$ cat src/rtl/mem_arbiter_rr.sv
// N-port burst arbiter: L1 cache ports share one memory/L2 burst port.
// One transaction at a time; grant locked IDLE->BUSY->DONE, memory outputs registered.
module mem_arbiter_rr #(
  parameter int NUM_PORTS     = 2,
  parameter int ADDR_W        = 16,
  parameter int DATA_W        = 128,
  parameter int PRIORITY_MODE = 0,
  localparam int GID_W        = (NUM_PORTS > 1) ? $clog2(NUM_PORTS) : 1
) (
  input  logic                          clk,
  input  logic                          reset,
  input  logic [NUM_PORTS-1:0]          port_read,
  input  logic [NUM_PORTS-1:0]          port_write,
  input  logic [NUM_PORTS*ADDR_W-1:0]   port_address,
  input  logic [NUM_PORTS*DATA_W-1:0]   port_wdata,
  output logic [NUM_PORTS-1:0]          port_resp,
  output logic [DATA_W-1:0]             port_rdata,
  output logic                          mem_read,
  output logic                          mem_write,
  output logic [ADDR_W-1:0]             mem_address,
  output logic [DATA_W-1:0]             mem_wdata,
  input  logic                          mem_resp,
  input  logic [DATA_W-1:0]             mem_rdata,
  output logic                          busy,
  output logic [GID_W-1:0]              grant_id
);

  typedef enum logic [1:0] {IDLE, BUSY, DONE} state_t;

  state_t              state_q, state_d;
  logic [GID_W-1:0]    grant_id_q, grant_id_d;
  logic [GID_W-1:0]    rr_ptr_q, rr_ptr_d;
  logic                mem_read_q, mem_read_d;
  logic                mem_write_q, mem_write_d;
  logic [ADDR_W-1:0]   mem_address_q, mem_address_d;
  logic [DATA_W-1:0]   mem_wdata_q, mem_wdata_d;

  logic [NUM_PORTS-1:0] req;
  logic                 any_req;
  logic [GID_W-1:0]     win_lo, win_hi, win_id;
  logic                 has_hi;
  logic [ADDR_W-1:0]    win_addr;
  logic [DATA_W-1:0]    win_wdata;
  logic                 win_rd, win_wr;

  // Round-robin: lowest requester above rr_ptr, otherwise wrap to the lowest overall.
  // NOTE: every always_comb output gets a default first so no path leaves it unassigned (no latch).
  always_comb begin
    req     = port_read | port_write;
    any_req = |req;
    win_lo  = '0;
    win_hi  = '0;
    has_hi  = 1'b0;
    for (int i = NUM_PORTS - 1; i >= 0; i--) begin
      if (req[i]) begin
        win_lo = GID_W'(i);
        if (i > int'(rr_ptr_q)) begin
          win_hi = GID_W'(i);
          has_hi = 1'b1;
        end
      end
    end
    if (PRIORITY_MODE == 1) win_id = win_lo;
    else                    win_id = has_hi ? win_hi : win_lo;
    win_addr  = port_address[int'(win_id)*ADDR_W +: ADDR_W];
    win_wdata = port_wdata[int'(win_id)*DATA_W +: DATA_W];
    win_rd    = port_read[win_id];
    win_wr    = port_write[win_id];
  end

  always_comb begin
    state_d       = state_q;
    grant_id_d    = grant_id_q;
    rr_ptr_d      = rr_ptr_q;
    mem_read_d    = mem_read_q;
    mem_write_d   = mem_write_q;
    mem_address_d = mem_address_q;
    mem_wdata_d   = mem_wdata_q;
    case (state_q)
      IDLE: begin
        if (any_req) begin
          state_d       = BUSY;
          grant_id_d    = win_id;
          if (PRIORITY_MODE == 0) rr_ptr_d = win_id;
          mem_address_d = win_addr;
          mem_wdata_d   = win_wdata;
          // Write wins when a port raises both strobes.
          mem_write_d   = win_wr;
          mem_read_d    = win_rd & ~win_wr;
        end
      end
      BUSY: begin
        if (mem_resp) begin
          state_d     = DONE;
          mem_read_d  = 1'b0;
          mem_write_d = 1'b0;
        end
      end
      DONE:    state_d = IDLE;
      default: state_d = IDLE;
    endcase
  end

  // NOTE: sequential state uses non-blocking assignments so all registers update together.
  always_ff @(posedge clk or posedge reset) begin
    if (reset) begin
      state_q       <= IDLE;
      grant_id_q    <= '0;
      rr_ptr_q      <= GID_W'(NUM_PORTS - 1);
      mem_read_q    <= 1'b0;
      mem_write_q   <= 1'b0;
      mem_address_q <= '0;
      mem_wdata_q   <= '0;
    end else begin
      state_q       <= state_d;
      grant_id_q    <= grant_id_d;
      rr_ptr_q      <= rr_ptr_d;
      mem_read_q    <= mem_read_d;
      mem_write_q   <= mem_write_d;
      mem_address_q <= mem_address_d;
      mem_wdata_q   <= mem_wdata_d;
    end
  end

  always_comb begin
    port_resp = '0;
    for (int i = 0; i < NUM_PORTS; i++) begin
      port_resp[i] = (state_q == BUSY) && mem_resp && (int'(grant_id_q) == i);
    end
  end

  assign port_rdata  = mem_rdata;
  assign mem_read    = mem_read_q;
  assign mem_write   = mem_write_q;
  assign mem_address = mem_address_q;
  assign mem_wdata   = mem_wdata_q;
  assign grant_id    = grant_id_q;
  assign busy        = (state_q != IDLE);

endmodule

$ cat config.mk
export PLATFORM = ihp-sg13g2
export DESIGN_NAME = mem_arbiter_rr
export DESIGN_NICKNAME = d
export VERILOG_FILES = /design/src/rtl/mem_arbiter_rr.sv
export SDC_FILE = /design/constraint.sdc
export NUM_CORES = 1
export LEC_CHECK = 0
export CAP_MARGIN = 15
export CELL_PAD_IN_SITES_DETAIL_PLACEMENT = 0
export CELL_PAD_IN_SITES_GLOBAL_PLACEMENT = 1
export CORE_AREA = 25 25 218 221
export DETAILED_ROUTE_END_ITERATION = 10
export DIE_AREA = 0 0 243 246
export DONT_BUFFER_PORTS = 1
export PLACE_DENSITY_LB_ADDON = 0.1
export SLEW_MARGIN = 20
export SYNTH_ARGS = -nofsm -noshare
export SYNTH_HDL_FRONTEND = slang
export SYNTH_SLANG_ARGS = --single-unit
$ cat constraint.sdc
create_clock -name clk -period 9.5 [get_ports clk]
set_input_delay 1.9 -clock clk [delete_from_list [all_inputs] [get_ports clk]]
set_output_delay 1.9 -clock clk [all_outputs]
set_load 0.02 [all_outputs]
==> out/metrics.cfg, run 1 <==
[synthesis]
syn_nets=1216
ys_ff_latch=150
synth_comb_area_leader=simple AND/OR/NAND/NOR gates
synth_simple_gate_area_frac=0.174
synthMuxAreaShare=0
yosys_warnings=1
syn_avg_cell_area_um2=16.4
synth-compound-area-share=0.128
synth_xor_area_frac=0
ys_types=22
netlist_instances=793
synth_seq_area_share=0.567
syn_area_um2=13000

[timing]
fin_skew_ps=4.06
fin_crit_ps=4130
setup_tns_ps=0
slew_viol_final=0
tightest_slew_ps=347
clock.fmax_mhz=242
hold_ws_ps=348
rsz0062_at_grt=false
fin_ws_ps=5370
max_slew_margin=0.862
finalSetupViolCount=0
finalHoldViolCount=0
fin_crit_sh=0.435
drv_fanout=1

[floorplanning]
dieArea_um2=59800
fp.coreArea_um2=37100
die_y_um=246
rows=51
tap_cells=0
io_pins=701
fp.dieW_um=243
start_util=0.350

[grt]
grt_max_degree=17
grt_pass1_vias=5889
overflow=0
grt_pass1_wl_mm=53.7
grt_antenna_before_repair=0
grtUsageTotal=0.0839

[run_status]
violations=fanout limit
outcome=finished, violations left

[detailed_routing]
wl_mm=39.6
firstDrtPassIters=4
wire_per_inst_um=51.9
dr_wl_metal4_um=552
drc_errors=0
drt-metal2-wl_mm=16.5
dr_wl_metal3_mm=22.5
vias=5426
antenna_left=0
drt-initial-drc-count=218
vias_per_cell=7.12
highest_layer=Metal5

[layout]
antenna_cells=0
final_area_um2=13500
post_route_cells_drive_above_1_share=0.0656
multiInputGateArea_um2=3920
area_growth_pct=4.01
nets=1177
layout_common_cells=nand2_1 (290), dfrbpq_1 (150), a22oi_1 (144)
layout.area.seq_um2=7350
layout_commonest_cell=nand2_1
final_cells=762
post-route-util=0.364
fill_cells=2368

[worst_setup_path]
cpPeakStageDelay_ps=180
crit_family=simple AND/OR/NAND/NOR gates
critPathBufInv=1
cp_max_fo=4
crit_slowest_cell=and2_1
end_kind=primary output
required_ps=7600
crit_chain=nand2_1 -> inv_1 -> and2_1
crit_type=input pin to primary output
start_kind=input pin
crit_arrival_ps=2230

[clock_network]
post_cts_resized=0
cts.sinks=150
tritoncts=done
cts_made_buffers=49
root_buffer=buf_8
cts_max_level=5
cts.path.max_buffers=3
clk_pin_slew_ps=20
ctsHoldBuffers=0
postCtsSetupBuffers=0
clock_latency_ps=370

[pwr]
power_mw=2.84
ir_worst_vdd_mv=4.46
p_sw_mw=0.873
pwr-share-seq=0.575
switching_share=0.307
leakage_nw=1550
power.internal_mw=1.97
clkPwrFrac=0.254
combPwrFrac=0.171
p_per_area_nw_per_um2=211

[placement]
numPortBuffers=0
hpwl_mm=34.1
dp_slack_ps=5290
placed_cells=703
dpl-instance-area_um2=11900
gp_congestion=0.654

[worst_hold_path]
worstHoldPathType=flop to flop

[flow_run]
maxCapViolations=0

-- sequential cells by signal, indices dropped and copies added, names as in the netlist --
signal,count
grant_id,1
mem_address,16
mem_read,1
mem_wdata,128
mem_write,1
rr_ptr_q,1
state_q,2
-- area by class of cell --
cell class / count / share of cell area
clock buffers: 49 / 0.111
clock inverters: 10 / 0.00403
inverters: 6 / 0.00242
multi-input cells: 460 / 0.291
flip-flops and latches: 150 / 0.545
repair buffers: 87 / 0.0468
-- per-layer routing --
metal | vias up | global-route usage
Metal4 | 2 | 0.00258
Metal5 | - | 0
Metal2 | 2704 | 0.161
Metal1 | 2607 | -
Metal3 | 113 | 0.170
-- final timing paths --
path / from / end / slack (ps) / cells after the start
setup / recovery: mem_resp / port_resp[1] / 5370 / 3
hold / removal: rr_ptr_q / rr_ptr_q / 350 / 2
setup reg to reg: state_q[0] / mem_wdata[77] / 6870 / 13
hold reg to reg: rr_ptr_q / rr_ptr_q / 350 / 2
max in group asynchronous: reset / mem_address[4] / 6320 / 7
min in group asynchronous: reset / mem_wdata[72] / 1750 / 1
-- logic make-up (layout without fill, tap and decap cells) --
| family | count (synthesis) | after routing |
|---|---|---|
| flops | 150 | 150 |
| compound gates | 153 | 153 |
| buf+inv | 183 | 152 |
| simple gates | 307 | 307 |
-- synthesized netlist by cell type, drive strengths merged --
master,instances,area (um2)
and3,1,12.7
a22oi,144,1560
inv,6,32.7
a21o,2,25.4
nand2b,4,36.3
dfrbpq,150,7350
nor2,2,18.1
a221oi,1,14.5
nand2,290,2100
buf,177,1670
and2,1,9.07
nor3,2,18.1
nor2b,2,18.1
o21ai,4,36.3
a21oi,2,18.1
or2,2,18.1
nand3,3,27.2
-- power groups by stage --
stage,sequential [mW],combinational [mW],clock (mW)
finish,1.64,0.485,0.722
global route,1.67,0.566,0.765
CTS,1.65,0.493,0.733
detailed placement,1.66,0.494,0
global placement,1.66,0.478,0
floorplan,1.55,0.454,0
-- worst register-to-register path, stage by stage (launching register included) --
cell and delay, ps:
dfrbpq_1 180, nor2_2 140, inv_1 170, a221oi_1 270
buf_1 230, buf_1 190, buf_1 210, buf_1 190
buf_1 200, buf_1 210, buf_1 170, buf_1 180
a22oi_1 110, nand2_1 60
No activity file was read; power rests on OpenSTA's default activity.
==> run 2: changes to the inputs <==
==> constraint.sdc (replaced) <==
create_clock -name clk -period 4 [get_ports clk]
set_input_delay 0.8 -clock clk [delete_from_list [all_inputs] [get_ports clk]]
set_output_delay 0.8 -clock clk [all_outputs]
set_load 0.02 [all_outputs]
==> run 2 against run 1 <==
The run still ends with fanout limit unresolved. Sequential share of layout area fell by 0.21 points. Die area stayed put. Cell count increased by 0.66%. Largest power group unchanged. Critical path depth up 6. Register-to-register slack got worse by 4900 ps. Routed wire length up 2.2%. Via count down 0.76%. Sequential power up 140%. Global-route usage grew 0.20 points. Worst hold slack lost 12 ps.
==> out/metrics.cfg, run 2 (same netlist as run 1, synthesis figures left out) <==
[run_status]
outcome=finished, violations left  ; unchanged
violations=fanout limit  ; unchanged

[detailed_routing]
dr_wl_metal4_um=457  ; was 552 um
firstDrtPassIters=4  ; unchanged
drt-initial-drc-count=240  ; was 218
drc_errors=0  ; unchanged
dr_wl_metal3_mm=23.1  ; was 22.5 mm
vias_per_cell=7.02  ; was 7.12
wl_mm=40.4  ; was 39.6 mm
vias=5385  ; was 5426
antenna_left=0  ; unchanged
wire_per_inst_um=52.7  ; was 51.9 um
drt-metal2-wl_mm=16.9  ; was 16.5 mm

[timing]
clock.fmax_mhz=476
rsz0062_at_grt=false  ; unchanged
drv_fanout=1  ; unchanged
fin_skew_ps=4.92  ; was 4.06 ps
slew_viol_final=0  ; unchanged
fin_crit_ps=2100
max_slew_margin=0.736  ; was 0.862
hold_ws_ps=336  ; was 348 ps
tightest_slew_ps=663  ; was 347 ps
finalHoldViolCount=0  ; unchanged
setup_tns_ps=0  ; unchanged
finalSetupViolCount=0  ; unchanged
fin_crit_sh=0.525
fin_ws_ps=1900  ; was 5370 ps

[grt]
grt_antenna_before_repair=0  ; unchanged
grt_max_degree=17  ; unchanged
grtUsageTotal=0.0859  ; was 0.0839
grt_pass1_vias=5961  ; was 5889
overflow=0  ; unchanged
grt_pass1_wl_mm=54.7  ; was 53.7 mm

[worst_setup_path]
crit_arrival_ps=2350  ; was 2230 ps
start_kind=input pin  ; unchanged
crit_slowest_cell=a221oi_1  ; was and2_1
cpPeakStageDelay_ps=270  ; was 180 ps
critPathBufInv=5  ; was 1
cpMostUsedCell=buf_1
reg2reg_slack_ps=2020  ; was 6870 ps
required_ps=4250  ; was 7600 ps
crit_type=input pin to flop  ; was input pin to primary output
cp_max_fo=8  ; was 4
crit_chain=or2_1 -> a221oi_1 -> buf_2 -> buf_1 -> buf_1 -> buf_1 -> buf_1 -> a22oi_1 -> nand2_1  ; was nand2_1 -> inv_1 -> and2_1
end_kind=flop  ; was primary output
crit_family=buffers and inverters  ; was simple AND/OR/NAND/NOR gates

[floorplanning]
fp.dieW_um=243  ; unchanged
rows=51  ; unchanged
io_pins=701  ; unchanged
die_y_um=246  ; unchanged
start_util=0.350  ; unchanged
tap_cells=0  ; unchanged
fp.coreArea_um2=37100  ; unchanged
dieArea_um2=59800  ; unchanged

[layout]
layout_common_cells=nand2_1 (290), dfrbpq_1 (150), a22oi_1 (144)  ; unchanged
antenna_cells=0  ; unchanged
largest_reg_flops=128  ; unchanged
layout_commonest_cell=nand2_1  ; unchanged
post_route_cells_drive_above_1_share=0.0730  ; was 0.0656
area_growth_pct=4.42  ; was 4.01%
nets=1182  ; was 1177

[clock_network]
tritoncts=done  ; unchanged
root_buffer=buf_8  ; unchanged
post_cts_resized=0  ; unchanged
ctsHoldBuffers=0  ; unchanged
cts_made_buffers=49  ; unchanged
cts.path.max_buffers=3  ; unchanged
cts_max_level=5  ; unchanged
postCtsSetupBuffers=0  ; unchanged
clock_latency_ps=370  ; about the same
clk_pin_slew_ps=30  ; was 20 ps
cts.sinks=150  ; unchanged

[pwr]
p_per_area_nw_per_um2=502  ; was 211 nW/um2
leakage_nw=1550  ; about the same
ir_worst_vdd_mv=7.56  ; was 4.46 mV

[placement]
numPortBuffers=0  ; unchanged
dp_slack_ps=1530  ; was 5290 ps
gp_congestion=0.658  ; was 0.654
hpwl_mm=35.1  ; was 34.1 mm

[worst_hold_path]
worstHoldPathType=flop to flop  ; unchanged

[flow_run]
maxCapViolations=0  ; unchanged

-- run 2: final timing paths --
| kind | end | from | cells past startpoint |
|---|---|---|---|
| worst min-delay path | rr_ptr_q | rr_ptr_q | 2 |
| max in group asynchronous | mem_wdata[9] | reset | 5 |
| worst max-delay path | mem_wdata[91] | port_read[0] | 9 |
| worst max register to register | mem_wdata[91] | state_q[1] | 10 |
| min in group asynchronous | mem_wdata[67] | reset | 1 |
| worst min register to register | rr_ptr_q | rr_ptr_q | 2 |
-- run 2: layer usage --
| layer | global-route usage | up-vias | share of wire |
|---|---|---|---|
| Metal3 | 0.175 | 87 | 0.57 |
| Metal2 | 0.164 | 2678 | 0.42 |
| Metal1 | - | 2620 | - |
| Metal4 | 0.00201 | 0 | 0.011 |
| Metal5 | 0 | - | 0 |
-- run 2: per-stage QoR --
step | cells | total power, mW | instance area (um2) | utilization
6_report | 767 | 6.80 | 13500 | 0.365
5_1_grt | 767 | 7.17 | 13500 | 0.365
4_1_cts | 767 | 6.87 | 13500 | 0.365
3_5_place_dp | 708 | 5.14 | 12000 | 0.323
3_3_place_gp | 708 | 5.11 | 12000 | 0.323
2_1_floorplan | 793 | 4.75 | 13000 | -
-- run 2: power by group --
part / switching [mW] / total (mW) / internal (mW)
registers: 0.823 / 3.89 / 3.07
logic: 0.758 / 1.19 / 0.434
clock network: 0.524 / 1.72 / 1.19
total: 2.10 / 6.80 / 4.69
-- run 2: area by class of cell --
class                           count  area, um2
Clock buffer                       49       1500
Timing Repair Buffer               92        684
Clock inverter                     10       54.4
Fill cell                        2356      23600
Sequential cell                   150       7350
Multi-Input combinational cell    460       3920
Inverter                            6       32.7
-- run 2: worst min-delay path: stages (launching register included) --
cell      delay [ps]
dfrbpq_1         210
a21oi_1           60
nor2b_1           40
==> run 3: changes to the inputs <==
--- a/config.mk
+++ b/config.mk
@@ -8,9 +8,9 @@
 export CAP_MARGIN = 15
 export CELL_PAD_IN_SITES_DETAIL_PLACEMENT = 0
 export CELL_PAD_IN_SITES_GLOBAL_PLACEMENT = 1
-export CORE_AREA = 25 25 218 221
+export CORE_AREA = 25 25 214 217
 export DETAILED_ROUTE_END_ITERATION = 10
-export DIE_AREA = 0 0 243 246
+export DIE_AREA = 0 0 239 242
 export DONT_BUFFER_PORTS = 1
 export PLACE_DENSITY_LB_ADDON = 0.1
 export SLEW_MARGIN = 20
==> constraint.sdc (replaced) <==
create_clock -name clk -period 1.76 [get_ports clk]
set_input_delay 0.352 -clock clk [delete_from_list [all_inputs] [get_ports clk]]
set_output_delay 0.352 -clock clk [all_outputs]
set_load 0.02 [all_outputs]
==> run 3 against run 2 <==
Worst hold slack worse by 230 ps. Core utilization is 2.4 points higher. Routed wire length is 0.19% lower. Sequential share of layout area is 1.1 points lower. The flow still finishes with violations (fanout limit). Sequential cell count stayed put. First-iteration DRC count is 1.3% lower. Clock power is 130% higher. Highest routed layer is now Metal5. Die area is 3.2% lower. Cell count is 1.6% higher. Combinational power is 140% higher. Largest cell class unchanged.
==> out/metrics.cfg, run 3 (same netlist as run 1, synthesis figures left out) <==
[layout]
area_growth_pct=6.59  ; was 4.42%
layout_common_cells=nand2_1 (290), dfrbpq_1 (150), a22oi_1 (144)  ; unchanged
layout_commonest_cell=nand2_1  ; unchanged
antenna_cells=0  ; unchanged
post_route_cells_drive_above_1_share=0.0988  ; was 0.0730
final_cells=779  ; was 767
largest_reg_flops=128  ; unchanged
multiInputGateArea_um2=3920  ; unchanged
final_area_um2=13800  ; was 13500 um2
layout.area.seq_um2=7350  ; unchanged
fill_cells=2182  ; was 2356
nets=1194  ; was 1182

[worst_setup_path]
crit_arrival_ps=1760  ; was 2350 ps
crit_chain=nor2_2 -> inv_1 -> a221oi_1 -> buf_8 -> buf_2 -> buf_2 -> buf_8 -> buf_1 -> a22oi_1 -> nand2_1  ; was or2_1 -> a221oi_1 -> buf_2 -> buf_1 -> buf_1 -> buf_1 -> buf_1 -> a22oi_1 -> nand2_1
crit_type=flop to flop  ; was input pin to flop
critPathBufInv=6  ; was 5
required_ps=2020  ; was 4250 ps
rr_worst_depth=10  ; unchanged
crit_family=buffers and inverters  ; unchanged
r2r_start=state_q[0]  ; was state_q[1]
start_kind=flop  ; was input pin
cpPeakStageDelay_ps=180  ; was 270 ps
end_kind=flop  ; unchanged
reg2reg_slack_ps=260  ; was 2020 ps
cp_max_fo=8  ; unchanged
crit_slowest_cell=dfrbpq_1  ; was a221oi_1
worstReg2RegEnd=mem_wdata[124]  ; was mem_wdata[91]

[floorplanning]
io_pins=701  ; unchanged
fp.coreArea_um2=35600  ; was 37100 um2
dieArea_um2=57800  ; was 59800 um2
fp.dieW_um=239  ; was 243 um
rows=50  ; was 51
tap_cells=0  ; unchanged
die_y_um=242  ; was 246 um
start_util=0.365  ; was 0.350

[timing]
finalSetupViolCount=0  ; unchanged
fin_skew_ps=20.6  ; was 4.92 ps
rsz0062_at_grt=false  ; unchanged
fin_ws_ps=257  ; was 1900 ps
drv_fanout=1  ; unchanged
finalHoldViolCount=0  ; unchanged
fin_crit_sh=0.854
clock.fmax_mhz=665
max_slew_margin=0.888  ; was 0.736
setup_tns_ps=0  ; unchanged
tightest_slew_ps=282  ; was 663 ps
fin_crit_ps=1500
slew_viol_final=0  ; unchanged

[clock_network]
cts.path.max_buffers=3  ; unchanged
cts.sinks=150  ; unchanged
postCtsSetupBuffers=0  ; unchanged
post_cts_resized=0  ; unchanged
clock_latency_ps=380  ; was 370 ps
ctsHoldBuffers=0  ; unchanged
cts_max_level=5  ; unchanged
cts_made_buffers=49  ; unchanged
root_buffer=buf_8  ; unchanged
tritoncts=done  ; unchanged
clk_pin_slew_ps=30  ; about the same

[worst_hold_path]
min_to=mem_wdata[23]  ; was rr_ptr_q
holdPathStages=2  ; unchanged
min_from=port_wdata[151]  ; was rr_ptr_q
worstHoldPathType=input pin to flop  ; was flop to flop

[run_status]
violations=fanout limit  ; unchanged
outcome=finished, violations left  ; unchanged

[detailed_routing]
wire_per_inst_um=51.8  ; was 52.7 um
antenna_left=0  ; unchanged
firstDrtPassIters=4  ; unchanged
wl_mm=40.4  ; about the same
vias_per_cell=6.97  ; was 7.02
drt-initial-drc-count=237  ; was 240
vias=5431  ; was 5385
drc_errors=0  ; unchanged

[pwr]
leakage_nw=1450  ; was 1550 nW
ir_worst_vdd_mv=26.8  ; was 7.56 mV
p_per_area_nw_per_um2=1130  ; was 502 nW/um2
power_mw=15.6  ; was 6.80 mW

[grt]
grt_antenna_before_repair=0  ; unchanged
grt_pass1_vias=5894  ; was 5961
grt_pass1_wl_mm=54.8  ; was 54.7 mm
grt_max_degree=17  ; unchanged
overflow=0  ; unchanged
grtUsageTotal=0.0885  ; was 0.0859

[placement]
hpwl_mm=34.8  ; was 35.1 mm
dpl-instance-area_um2=12300  ; was 12000 um2
gp_congestion=0.637  ; was 0.658
dp_slack_ps=85.8  ; was 1530 ps
numPortBuffers=0  ; unchanged
placed_cells=720  ; was 708

[flow_run]
maxCapViolations=0  ; unchanged

[run 3: cell types whose count changed in the layout (fill, tap and decap cells not counted), sizes merged]
cell,change
buf,+12
[run 3: worst max path at each step]
stage,start,endpoint,slack [ps],depth (start not counted)
floorplan,reset,grant_id,550,1
global placement,port_read[0],mem_address[0],160,9
detailed placement,port_read[0],mem_wdata[124],90,9
CTS,state_q[0],mem_wdata[26],240,10
global route,state_q[0],mem_wdata[87],160,11
finish,state_q[0],mem_wdata[124],260,10
[run 3: layout make-up]
type | count | area share
clock buffer | 49 | 0.109
timing repair buffer | 104 | 0.0694
sequential | 150 | 0.531
clock inverter | 10 | 0.00394
inverter | 6 | 0.00276
multi-input combinational | 460 | 0.284
[run 3: stage by stage]
| step | hold WS (ps) | utilization |
|---|---|---|
| final | 107 | 0.389 |
| after CTS | 85.4 | 0.389 |
| after global routing | 27.4 | 0.389 |
| after global placement | 330 | 0.345 |
| after detailed placement | 333 | 0.345 |
| after floorplan | 298 | - |
[run 3: routing by layer]
layer / global-route usage / vias up / wire [um]
Metal1: - / 2648 / -
Metal2: 0.180 / 2684 / 18400
Metal3: 0.170 / 97 / 21400
Metal4: 0.00482 / 2 / 548
Metal5: 0 / - / 2
[run 3: power breakdown]
part	switching [mW]	internal [mW]
Sequential	1.87	6.98
Clock	1.19	2.71
Combinational	1.72	1.18
